`config.mk`:
```
export PLATFORM = ihp-sg13g2
export DESIGN_NAME = shift_sequencer
export DESIGN_NICKNAME = d
export VERILOG_FILES = /design/src/rtl/shift_sequencer.sv
export SDC_FILE = /design/constraint.sdc
export NUM_CORES = 1
export LEC_CHECK = 0
export BUFFER_PORTS_ARGS = -buffer_cell sg13g2_buf_1
export CAP_MARGIN = 25
export CORE_UTILIZATION = 35
export DETAILED_ROUTE_END_ITERATION = 10
export PLACE_DENSITY = 0.59
export SLEW_MARGIN = 10
export SYNTH_ARGS = -nofsm -noshare
export SYNTH_HDL_FRONTEND = slang
export SYNTH_SLANG_ARGS = --single-unit
```
`constraint.sdc`:
```
create_clock -name clk -period 0.8 [get_ports clk]
set_input_delay 0.08 -clock clk [delete_from_list [all_inputs] [get_ports clk]]
set_output_delay 0.08 -clock clk [all_outputs]
set_load 0.01 [all_outputs]
```
`src/rtl/shift_sequencer.sv`:
```
`default_nettype none
// ============================================================================
// Module   : shift_sequencer
// Purpose  : Loads parallel words into a WORD_W shift register, shifts them
//            out LSB-first as a framed serial stream and flags sampled bits
//            that disagree with a shadow copy of the word.
// Option   : SHIFT_SEQ_PARITY_EN appends an even-parity bit to each frame.
// Revision : 1.0 - initial release
// ============================================================================
module shift_sequencer #(
  parameter int WORD_W   = 4,
  parameter int IDLE_GAP = 1
) (
  input  logic              clk,
  input  logic              reset,
  input  logic              in_valid,
  input  logic [WORD_W-1:0] in_data,
  output logic              in_ready,
  output logic              sr_shift,
  output logic [WORD_W-1:0] sr_data_input,
  input  logic [WORD_W-1:0] sr_data_output,
  output logic              ser_out,
  output logic              ser_valid,
  output logic              frame_start,
  output logic              frame_done,
  output logic              sr_err
);

  localparam int              CNT_W    = (WORD_W > 1) ? $clog2(WORD_W) : 1;
  localparam logic [CNT_W-1:0] CNT_LAST = CNT_W'(WORD_W - 1);
  localparam logic [3:0]      GAP_LAST = 4'((IDLE_GAP > 0) ? IDLE_GAP - 1 : 0);

  typedef enum logic [2:0] {
    ST_IDLE   = 3'd0,
    ST_LOAD   = 3'd1,
    ST_SHIFT  = 3'd2,
`ifdef SHIFT_SEQ_PARITY_EN
    ST_PARITY = 3'd3,
`endif
    ST_GAP    = 3'd4
  } state_t;

  state_t              state_q, state_d;
  logic [CNT_W-1:0]    cnt_q, cnt_d;
  logic [3:0]          gap_q, gap_d;
  logic [WORD_W-1:0]   hold_q, hold_d;
  logic [WORD_W-1:0]   shadow_q, shadow_d;
  logic                ser_out_q, ser_out_d;
  logic                ser_valid_q, ser_valid_d;
  logic                frame_start_q, frame_start_d;
  logic                frame_done_q, frame_done_d;
  logic                err_q, err_d;
`ifdef SHIFT_SEQ_PARITY_EN
  logic                parity_q, parity_d;
`endif

  logic                ready_w;
  logic                sample_w;
  logic                last_bit_w;

  // Only the LSB of the register is observed; the rest is tied off here.
  logic                unused_sr_bits;
  assign unused_sr_bits = ^sr_data_output;

  assign sample_w   = sr_data_output[0];
  assign last_bit_w = (cnt_q == CNT_LAST);

  always_comb begin
    state_d       = state_q;
    cnt_d         = cnt_q;
    gap_d         = gap_q;
    hold_d        = hold_q;
    shadow_d      = shadow_q;
    ser_out_d     = 1'b0;
    ser_valid_d   = 1'b0;
    frame_start_d = 1'b0;
    frame_done_d  = 1'b0;
    err_d         = err_q;
`ifdef SHIFT_SEQ_PARITY_EN
    parity_d      = parity_q;
`endif
    ready_w       = 1'b0;
    sr_shift      = 1'b0;
    sr_data_input = '0;

    case (state_q)
      ST_IDLE: begin
        ready_w = 1'b1;
        if (in_valid) begin
          hold_d   = in_data;
          shadow_d = in_data;
          err_d    = 1'b0;
          state_d  = ST_LOAD;
        end
      end

      ST_LOAD: begin
        sr_data_input = hold_q;
        cnt_d         = '0;
`ifdef SHIFT_SEQ_PARITY_EN
        parity_d      = 1'b0;
`endif
        state_d       = ST_SHIFT;
      end

      ST_SHIFT: begin
        sr_shift      = 1'b1;
        ser_out_d     = sample_w;
        ser_valid_d   = 1'b1;
        frame_start_d = (cnt_q == '0);
        if (sample_w != shadow_q[cnt_q]) begin
          err_d = 1'b1;
        end
`ifdef SHIFT_SEQ_PARITY_EN
        parity_d = parity_q ^ sample_w;
`endif
        if (last_bit_w) begin
          gap_d = '0;
`ifdef SHIFT_SEQ_PARITY_EN
          state_d = ST_PARITY;
`else
          frame_done_d = 1'b1;
          state_d      = (IDLE_GAP > 0) ? ST_GAP : ST_IDLE;
`endif
        end else begin
          cnt_d = cnt_q + 1'b1;
        end
      end

`ifdef SHIFT_SEQ_PARITY_EN
      ST_PARITY: begin
        ser_out_d    = parity_q;
        ser_valid_d  = 1'b1;
        frame_done_d = 1'b1;
        gap_d        = '0;
        state_d      = (IDLE_GAP > 0) ? ST_GAP : ST_IDLE;
      end
`endif

      ST_GAP: begin
        if (gap_q == GAP_LAST) begin
          state_d = ST_IDLE;
        end else begin
          gap_d = gap_q + 1'b1;
        end
      end

      default: begin
        state_d = ST_IDLE;
      end
    endcase
  end

  always_ff @(posedge clk or posedge reset) begin
    if (reset) begin
      state_q       <= ST_IDLE;
      cnt_q         <= '0;
      gap_q         <= '0;
      hold_q        <= '0;
      shadow_q      <= '0;
      ser_out_q     <= 1'b0;
      ser_valid_q   <= 1'b0;
      frame_start_q <= 1'b0;
      frame_done_q  <= 1'b0;
      err_q         <= 1'b0;
`ifdef SHIFT_SEQ_PARITY_EN
      parity_q      <= 1'b0;
`endif
    end else begin
      state_q       <= state_d;
      cnt_q         <= cnt_d;
      gap_q         <= gap_d;
      hold_q        <= hold_d;
      shadow_q      <= shadow_d;
      ser_out_q     <= ser_out_d;
      ser_valid_q   <= ser_valid_d;
      frame_start_q <= frame_start_d;
      frame_done_q  <= frame_done_d;
      err_q         <= err_d;
`ifdef SHIFT_SEQ_PARITY_EN
      parity_q      <= parity_d;
`endif
    end
  end

  // The state register already sits in IDLE while reset is held, so gate it.
  assign in_ready    = ready_w & ~reset;
  assign ser_out     = ser_out_q;
  assign ser_valid   = ser_valid_q;
  assign frame_start = frame_start_q;
  assign frame_done  = frame_done_q;
  assign sr_err      = err_q;

endmodule
`default_nettype wire

```
==> metrics, run 1 <==
startpoint types=register; Power Density=~1600 mW/mm2; antenna violations before repair=0; TritonCTS Sinks=18; fill count=around 260; Layout Cell Area excl Fill=0.00205 mm2; number of instances in the synthesized netlist=85; post-synth cell types=23; data required time at the worst endpoint=between 0.7 and 0.8 ns; maximum number of pins on one net before global-route repair=9; Min-Delay Path Class=input port to register; number of antenna diodes=0; # Max-Cap Violations=0; capturing element type of the critical path=primary output; die area=~0.010 mm2; drt initial violations=roughly 50; pins over their slew limit=0; outcome=complete, but fails checks; area occupied by registers=between 800 and 900 um2; area of the multi-input gates=624 um2; via count of the first global-routing pass=a little over 700; placement-stage cell area=roughly 0.0018 mm2; failing checks=negative setup slack; sum of routed wire length over all layers=approximately 2800 um; CTS Buffer Depth=2; CP cell instances=buf_1 -> nor2_2 -> buf_2 -> and2_2 -> buf_8; sequential share of the synthesized area=between 50% and 60%; kind of cell with the highest combined delay on the critical path=buffers and inverters; Clk Latency, worst-skew pair=roughly 0.20 ns; vias=slightly above 700; start-to-end type of the worst setup path=register to primary output; max-slew headroom at the worst pin=between 90% and 100%; max-fanout violation count=0; initial core utilization=about 37%; Tmin final=around 0.91 ns; worst path buffer plus inverter count=3; final-report setup violation count=21; mean routed wirelength per cell=20.4 um; Chip Width=approximately 100 um; count of input and output buffers=18; average instance area after synthesis=roughly 19 um2; Period Utilization, post-route=114%; worst vdd rail ir drop=approximately 0.014 V; flip-flop and latch count after synthesis=18; CP Max Fanout=3; static leakage power=about 150 nW; root buffer cell=buf_2; worst clock skew on the final layout=~0.014 ns; Mapped Area=~0.0016 mm2; worst slack at placement=-0.0861 ns; half-perimeter wire length after detailed placement=1940 um; tap cells=0; Arrival @ worst endpoint=just over 0.8 ns; area of the placeable core=roughly 0.0043 mm2; count of synthesis-stage warnings from yosys=1; hold violation total from the final report=0; DRC Markers=0; total number of nets in the final design=approximately 150; final weighted congestion in routability-driven placement=~0.51; clock transition time at the flip-flop clock pins of the worst setup and hold paths=approximately 0.070 ns; number of iterations in the first detailed-routing pass=4; first-pass GRT wire length=~4500 um; count of boundary I/O pins=22; RSZ-0062 raised after global routing=yes; Slew @ Worst Pin=between 0.1 and 0.15 ns; number of cell rows=17; Die Span Y=102 um; GR Overflow Total=0; peak clock frequency supported by timing=around 1.1 GHz; Layout area overhead=29.7%; fraction of final layout cells with drive strength greater than 1=between 20% and 30%; Vias/cell=roughly 5.2; CTS tree=done; Largest stage delay, worst path=approximately 0.21 ns; slowest cell on the critical path=dfrbpq_2; remaining antenna violation count after routing=0; overall routing resource usage=~4%; Post-Synthesis Net Count=between 90 and 100; Hold Buf Count CTS=0; maximum level of the CTS H-tree=2; clock buffer count from CTS=5; Worst Slack Setup Final=-0.111 ns
==> where the power goes <==
group	switching [mW]	internal, mW
Sequential	0.141	1.62
Combinational	0.492	0.664
Clock	0.204	0.146
==> kinds of logic after synthesis <==
kind of cell           Yosys count  share of synthesized area, %
AND/OR/NAND/NOR                 33                          19.1
flip-flops                      18                          55.9
AO/OA/AOI/OAI                   14                          8.39
buffers and inverters           12                          6.67
multiplexers                     6                          8.16
XOR/XNOR                         2                          1.84
==> layout make-up <==
type	count	share of cell area, %
clock buffer	6	2.57
sequential	18	43.4
clock inverter	2	0.532
multi-input combinational	55	30.5
inverter	9	2.48
timing repair buffer	47	20.5
==> per-layer routing <==
| layer | global-route usage (%) | up-vias | wire length (um) |
|---|---|---|---|
| Metal3 | 5.72 | 10 | 1060 |
| Metal5 | 0 | - | 0 |
| Metal4 | 0 | 0 | 68 |
| Metal2 | 11.1 | 306 | 1670 |
| Metal1 | - | 402 | - |
==> flip-flops by register name, indices dropped and copies added, names as in the netlist <==
name	cells
frame_done	1
frame_start	1
gap_q	4
cnt_q	2
ser_valid	1
sr_err	1
shadow_q	4
ser_out	1
state_q	3
==> synthesized netlist by cell type <==
master / n / area (um2)
a21o_1: 1 / 12.7
a21oi_1: 6 / 54.4
a22oi_1: 1 / 10.8
and2_1: 9 / 81.6
buf_2: 1 / 9.07
buf_8: 2 / 47.2
dfrbpq_1: 18 / 882
inv_1: 9 / 49.0
mux2_1: 5 / 90.7
mux4_1: 1 / 38.1
nand2_1: 2 / 14.5
nand2b_1: 2 / 18.1
nand3_1: 6 / 54.4
nand4_1: 1 / 10.9
nor2_1: 4 / 29.0
nor2_2: 2 / 21.8
nor2b_1: 2 / 18.1
nor3_1: 2 / 18.1
nor4_1: 1 / 10.9
o21ai_1: 6 / 54.4
or2_2: 1 / 10.9
or3_1: 1 / 12.7
xor2_1: 2 / 29.0
==> repair_timing <==
| item | 4_1_cts | 5_1_grt |
|---|---|---|
| setup buffers | 9 | 3 |
| gates resized for setup | 18 | 8 |
| cloned | 0 | 0 |
| endpoints found under the setup margin | 13 | 23 |
| pin swaps | 7 | 6 |
==> stage by stage <==
stage	utilization [%]	hold slack [ns]	instances	TNS, ns	total power [mW]
2_1_floorplan	-	0.167	85	-0.0290	2.39
4_1_cts	46.3	0.0509	135	-1.41	3.15
3_5_place_dp	41.9	0.255	118	-0.295	2.64
5_1_grt	47.7	0.0513	137	-2.79	3.46
6_report	47.7	0.0629	137	-1.49	3.26
3_3_place_gp	41.9	0.253	118	-0.240	2.61
==> layout by cell type (no fill, tap or decap), drive strengths merged <==
cell type,instances
a21o,1
inv,11
nand4,1
mux2,5
nand2,2
nand2b,2
nand3,6
and2,9
a22oi,1
xor2,2
nor3,2
o21ai,6
or3,1
nor4,1
or2,1
a21oi,6
nor2,6
mux4,1
buf,53
dfrbpq,18
nor2b,2
==> path summary, 6_finish.rpt <==
path,from,to,slack (ns),depth (start not counted)
setup / recovery,state_q[2],sr_shift,-0.11,5
hold / removal,sr_data_output[0],ser_out,0.06,2
setup reg to reg,state_q[2],shadow_q[2],-0.10,6
hold reg to reg,sr_err,sr_err,0.30,2
max in group asynchronous,reset,frame_start,0.43,3
min in group asynchronous,reset,state_q[1],0.15,2
(Power assumes the default switching activity.)
==> inputs of run 2 (changes only) <==
--- a/config.mk
+++ b/config.mk
@@ -7,9 +7,9 @@
 export LEC_CHECK = 0
 export BUFFER_PORTS_ARGS = -buffer_cell sg13g2_buf_1
 export CAP_MARGIN = 25
-export CORE_UTILIZATION = 35
+export CORE_UTILIZATION = 33
 export DETAILED_ROUTE_END_ITERATION = 10
-export PLACE_DENSITY = 0.59
+export PLACE_DENSITY = 0.57
 export SLEW_MARGIN = 10
 export SYNTH_ARGS = -nofsm -noshare
 export SYNTH_HDL_FRONTEND = slang
==> run 2 against run 1 <==
Compared with the run above: the flow still finishes with violations (negative setup slack); design area is 3.2% higher; core utilization increased by 0.15 points; sequential cell count did not move; sequential share of layout area shrank 1.4 points; global-route usage fell by 0.15 points; critical endpoint is now gap_q[0].
==> metrics, run 2 (synthesis gave the netlist of run 1 again) <==
outcome=complete, but fails checks (unchanged); failing checks=negative setup slack (unchanged); Min-Delay Path Class=input port to register (unchanged); Slew @ Worst Pin=0.124 ns (was 0.125 ns); CTS Buffer Depth=2 (unchanged); CP Max Fanout=4 (was 3); Total Negative Setup Slacks=-0.950 ns (was -1.49 ns); mean routed wirelength per cell=21.1 um (was 20.4 um); Layout Cell Area excl Fill=0.00211 mm2 (was 0.00205 mm2); drt initial violations=38 (was 49); max-fanout violation count=0 (unchanged); hold violation total from the final report=0 (unchanged); maximum number of pins on one net before global-route repair=9 (unchanged); final-report setup violation count=18 (was 21); total number of nets in the final design=153 (was 147); max-slew headroom at the worst pin=95.0% (about the same); worst slack at placement=-0.0549 ns (was -0.0861 ns); half-perimeter wire length after detailed placement=2010 um (was 1940 um); number of instances in the placed design=119 (was 118); vias=750 (was 718); Chip Width=104 um (was 102 um); GR Overflow Total=0 (unchanged); clock buffer count from CTS=5 (unchanged); # Max-Cap Violations=0 (unchanged); CTS tree=done (unchanged); Tmin final=0.891 ns (was 0.911 ns); number of cell rows=17 (unchanged); maximum level of the CTS H-tree=2 (unchanged); remaining antenna violation count after routing=0 (unchanged); die area=0.0108 mm2 (was 0.0104 mm2); fraction of final layout cells with drive strength greater than 1=28.0% (was 25.5%); data required time at the worst endpoint=0.86 ns (was 0.72 ns); Vias/cell=5.24 (about the same); non-filler cells in the finished layout=143 (was 137); count of boundary I/O pins=22 (unchanged); Die Span Y=104 um (was 102 um); worst clock skew on the final layout=0.00902 ns (was 0.0135 ns); start-to-end type of the worst setup path=register to register (was register to primary output); clock transition time at the flip-flop clock pins of the worst setup and hold paths=0.06 ns (was 0.07 ns); most frequent cells in the layout=32 x buf_1, 23 x buf_2, 15 x dfrbpq_1, 11 x inv_1, 8 x and2_1 (was 32 x buf_1, 17 x buf_2, 14 x dfrbpq_1, 10 x inv_1, 8 x and2_1); area of the placeable core=0.00441 mm2 (was 0.00429 mm2); root buffer cell=buf_2 (unchanged); Period Utilization, post-route=111% (was 114%); tap cells=0 (unchanged); Clk Latency, worst-skew pair=0.19 ns (was 0.20 ns); largest registers=gap_q (4), shadow_q (4), state_q (3) (unchanged); antenna violations before repair=0 (unchanged); Power Density=1590 mW/mm2 (was 1600 mW/mm2); Worst Slack Setup Final=-0.0906 ns (was -0.111 ns); startpoint types=register (unchanged); first-pass GRT wire length=4380 um (was 4510 um); worst vdd rail ir drop=0.0131 V (was 0.0143 V); number of antenna diodes=0 (unchanged); peak clock frequency supported by timing=1.12 GHz (was 1.10 GHz); static leakage power=153 nW (was 150 nW); final weighted congestion in routability-driven placement=0.457 (was 0.506); capturing element type of the critical path=register (was primary output); sum of routed wire length over all layers=3020 um (was 2790 um); TritonCTS Sinks=18 (unchanged); via count of the first global-routing pass=747 (was 727); RSZ-0062 raised after global routing=yes (unchanged); overall routing resource usage=3.86% (was 4.02%); most common cell after layout, fill and taps aside=buf_1 (unchanged); number of iterations in the first detailed-routing pass=4 (unchanged); Arrival @ worst endpoint=0.95 ns (was 0.83 ns); count of input and output buffers=18 (unchanged); DRC Markers=0 (unchanged); pins over their slew limit=0 (unchanged); initial core utilization=35.8% (was 36.8%); placement-stage cell area=0.00180 mm2 (about the same); Layout area overhead=33.8% (was 29.7%)
-- run 2: cell count changes in the layout (fill, tap and decap cells not counted) --
cell      before  now
nand2b_1       1    0
inv_2          1    0
dfrbpq_1      14   15
buf_4          1    0
nand2b_2       1    2
buf_2         17   23
buf_8          3    4
dfrbpq_2       4    3
inv_1         10   11
-- run 2: worst paths after layout --
check,cells past startpoint,startpoint,endpoint,slack (ns)
worst max register to register,6,state_q[0],gap_q[0],-0.09
worst min-delay path,2,sr_data_output[0],ser_out,0.06
worst min register to register,2,sr_err,sr_err,0.31
worst max-delay path,6,state_q[0],gap_q[0],-0.09
max in group asynchronous,3,reset,sr_err,0.43
min in group asynchronous,2,reset,state_q[2],0.16
-- run 2: critical path, stage by stage, from the launching register on --
cell      delay [ns]
dfrbpq_2        0.21
buf_1           0.09
buf_8           0.08
buf_8           0.07
or2_2           0.14
or3_1           0.14
o21ai_1         0.04
-- run 2: what timing repair did --
action,in CTS,in global routing
setup buffers,8,9
resized for setup,14,16
hold buffers,0,0
pin swaps,6,11
setup endpoints to repair,16,22
-- run 2: through the flow --
stage / hold slack [ns] / util (%) / total power [mW]
detailed placement: 0.254 / 40.8 / 2.65
finish: 0.0625 / 47.9 / 3.36
global route: 0.0466 / 47.9 / 3.55
floorplan: 0.167 / - / 2.39
global placement: 0.253 / 40.8 / 2.62
CTS: 0.0555 / 44.7 / 3.14
-- run 2: where the power goes --
part           internal (mW)  switching [mW]
Clock                  0.145           0.195
Combinational          0.733           0.533
Sequential              1.61           0.138
-- run 2: metal layers --
| layer | up-vias | GRT usage [%] | wire length (um) | part of all wire (%) |
|---|---|---|---|---|
| Metal5 | - | 0 | 0 | 0 |
| Metal4 | 0 | 0 | 59 | 2.0 |
| Metal1 | 414 | - | - | - |
| Metal2 | 323 | 11.3 | 1950 | 65 |
| Metal3 | 13 | 4.98 | 1000 | 33 |
-- run 2: final cells by class --
| cell class | count | area, um2 |
|---|---|---|
| timing repair buffer | 53 | 483 |
| clock inverter | 2 | 10.9 |
| inverter | 9 | 49.0 |
| fill | 271 | 2300 |
| multi-input combinational | 55 | 630 |
| sequential | 18 | 887 |
| clock buffer | 6 | 52.6 |
==> inputs of run 3 (changes only) <==
--- a/config.mk
+++ b/config.mk
@@ -9,7 +9,7 @@
 export CAP_MARGIN = 25
 export CORE_UTILIZATION = 33
 export DETAILED_ROUTE_END_ITERATION = 10
-export PLACE_DENSITY = 0.57
+export PLACE_DENSITY = 0.55
 export SLEW_MARGIN = 10
 export SYNTH_ARGS = -nofsm -noshare
 export SYNTH_HDL_FRONTEND = slang
==> constraint.sdc (replaced) <==
create_clock -name clk -period 0.9 [get_ports clk]
set_input_delay 0.09 -clock clk [delete_from_list [all_inputs] [get_ports clk]]
set_output_delay 0.09 -clock clk [all_outputs]
set_load 0.01 [all_outputs]
==> run 3 against run 2 <==
Compared with the run above: the run still ends with negative setup slack unresolved; clock skew decreased by 0.0033 ns; sequential power decreased by 10%; via count decreased by 7.5%; first-iteration DRC count increased by 61%; wire length decreased by 10%.
==> metrics, run 3 (synthesis gave the netlist of run 1 again) <==
final weighted congestion in routability-driven placement=0.455 (was 0.457); RSZ-0062 raised after global routing=yes (unchanged); part of the power in registers=57.9% (was 52.2%); initial core utilization=35.8% (unchanged); area of the multi-input gates=595 um2 (was 630 um2); area of the placeable core=0.00441 mm2 (unchanged); FF-to-FF setup slack=0.02 ns (was -0.09 ns); vias=694 (was 750); end-of-flow core utilization=43.0% (was 47.9%); number of iterations in the first detailed-routing pass=4 (unchanged); count of boundary I/O pins=22 (unchanged); outcome=complete, but fails checks (unchanged); Total Negative Setup Slacks=-0.00492 ns (was -0.950 ns); Power Density=1430 mW/mm2 (was 1590 mW/mm2); number of antenna diodes=0 (unchanged); launching point of the worst reg2reg path=state_q[0] (unchanged); worst clock skew on the final layout=0.00575 ns (was 0.00902 ns); Vias/cell=5.46 (was 5.24); root buffer cell=buf_2 (unchanged); internal power component=2.02 mW (was 2.49 mW); Period Utilization, post-route=101%; combinational share of power=31.5% (was 37.7%); tap cells=0 (unchanged); largest registers=gap_q (4), shadow_q (4), state_q (3) (unchanged); clock transition time at the flip-flop clock pins of the worst setup and hold paths=0.05 ns (was 0.06 ns); Arrival @ worst endpoint=0.81 ns (was 0.95 ns); fraction of final layout cells with drive strength greater than 1=18.1% (was 28.0%); CTS Buffer Depth=2 (unchanged); worst-case reg-to-reg path depth=6 (unchanged); mean routed wirelength per cell=21.3 um (was 21.1 um); count of input and output buffers=18 (unchanged); switching fraction of total power=25.5% (was 25.8%); GR Overflow Total=0 (unchanged); die area=0.0108 mm2 (unchanged); switching power=0.690 mW (was 0.866 mW); Worst Hold Launch=sr_data_output[0] (unchanged); clock buffer count from CTS=5 (unchanged); remaining antenna violation count after routing=0 (unchanged); Worst Slack Setup Final=-0.00492 ns (was -0.0906 ns); hold violation total from the final report=0 (unchanged); capturing element type of the critical path=primary output (was register); proportion of power drawn by the clock network=10.6% (was 10.1%); most common cell after layout, fill and taps aside=buf_1 (unchanged); Slew @ Worst Pin=0.224 ns (was 0.124 ns); data required time at the worst endpoint=0.81 ns (was 0.86 ns); peak clock frequency supported by timing=roughly 1.1 GHz; total number of nets in the final design=138 (was 153); half-perimeter wire length after detailed placement=1950 um (was 2010 um); Min-Delay Path Class=input port to register (unchanged); via count of the first global-routing pass=699 (was 747); final-report setup violation count=1 (was 18); maximum number of pins on one net before global-route repair=9 (unchanged); Tmin final=0.905 ns; CP Max Fanout=7 (was 4); TritonCTS Sinks=18 (unchanged); Chip Width=104 um (unchanged); drt initial violations=61 (was 38); failing checks=negative setup slack (unchanged); number of cell rows=17 (unchanged); Hold Crit Depth=2 (unchanged); worst vdd rail ir drop=0.0112 V (was 0.0131 V); # Max-Cap Violations=0 (unchanged); pins over their slew limit=0 (unchanged); antenna violations before repair=0 (unchanged); max-fanout violation count=0 (unchanged); Layout area overhead=20.2% (was 33.8%); static leakage power=165 nW (was 153 nW); first-pass GRT wire length=4210 um (was 4380 um); fill count=274 (was 271); DRC Markers=0 (unchanged); Clk Latency, worst-skew pair=0.19 ns (about the same); startpoint types=register (unchanged); endpoint of the worst register-to-register path=gap_q[3] (was gap_q[0]); Hold EP=ser_out (unchanged); CTS tree=done (unchanged); sum of routed wire length over all layers=2710 um (was 3020 um); area occupied by registers=889 um2 (was 887 um2); Die Span Y=104 um (unchanged); max-slew headroom at the worst pin=91.1% (was 95.0%); maximum level of the CTS H-tree=2 (unchanged); overall routing resource usage=3.72% (was 3.86%); most frequent cells in the layout=28 x buf_1, 14 x buf_2, 14 x dfrbpq_1, 11 x inv_1, 9 x and2_1 (was 32 x buf_1, 23 x buf_2, 15 x dfrbpq_1, 11 x inv_1, 8 x and2_1); start-to-end type of the worst setup path=register to primary output (was register to register)
==> run 3: changes by cell type in the layout (fill, tap and decap cells not counted), moves of 2 or more <==
cell / delta
buf_1: -4
nand2b_2: -2
buf_8: -3
buf_2: -9
nand2b_1: +2
==> run 3: worst max-delay path by stage <==
stage                           from               end  slack, ns  depth (start not counted)
after floorplan           state_q[0]          gap_q[2]       0.06                          4
after global placement    state_q[1]          gap_q[0]       0.06                          4
after detailed placement    cnt_q[0]            sr_err       0.05                          4
after CTS                 state_q[2]  sr_data_input[1]      -0.01                          4
after global routing      state_q[2]  sr_data_input[0]      -0.08                          4
final                     state_q[1]  sr_data_input[1]     -0.005                          4
==> run 3: timing repair <==
item                                    CTS  global route
setup buffers                             5             5
pin swaps                                 5             7
hold buffers                              0             0
gates cloned                              0             0
gates resized for setup                  12             4
endpoints found under the setup margin    6            13
==> run 3: metrics by stage <==
| stage | hold slack (ns) | setup slack (ns) | power, mW | instances | instance area (um2) |
|---|---|---|---|---|---|
| floorplan | 0.177 | 0.0628 | 2.12 | 85 | 1580 |
| global placement | 0.262 | 0.0626 | 2.26 | 110 | 1730 |
| detailed placement | 0.269 | 0.0486 | 2.28 | 110 | 1730 |
| CTS | 0.0667 | -0.0145 | 2.67 | 122 | 1850 |
| global route | 0.0494 | -0.0797 | 2.89 | 127 | 1900 |
| finish | 0.0710 | -0.00492 | 2.71 | 127 | 1900 |
==> run 3: worst max-delay path: stages, from the launching register on <==
cell	delay [ns]
dfrbpq_2	0.22
buf_2	0.10
nor2_2	0.10
and2_1	0.11
buf_2	0.09
==> run 3: metal layers <==
metal / GRT usage (%) / wire length (um) / up-vias / part of all wire [%]
Metal1: - / - / 383 / -
Metal2: 10.1 / 1560 / 287 / 58
Metal3: 5.42 / 1040 / 24 / 39
Metal4: 0 / 105 / 0 / 3.9
Metal5: 0 / 0 / - / 0
==> run 3: power by group through the flow <==
| stage | clock network (mW) | registers, mW | logic [mW] |
|---|---|---|---|
| 6_report | 0.288 | 1.57 | 0.853 |
| 5_1_grt | 0.343 | 1.60 | 0.949 |
| 4_1_cts | 0.301 | 1.57 | 0.801 |
| 3_5_place_dp | 0 | 1.58 | 0.702 |
| 3_3_place_gp | 0 | 1.57 | 0.690 |
| 2_1_floorplan | 0 | 1.55 | 0.565 |
==> run 3: cell type report <==
class / instances / area share (%)
Sequential cell: 18 / 46.8
Multi-Input combinational cell: 55 / 31.4
Clock buffer: 5 / 2.39
Clock inverter: 2 / 0.574
Timing Repair Buffer: 38 / 16.3
Inverter: 9 / 2.58
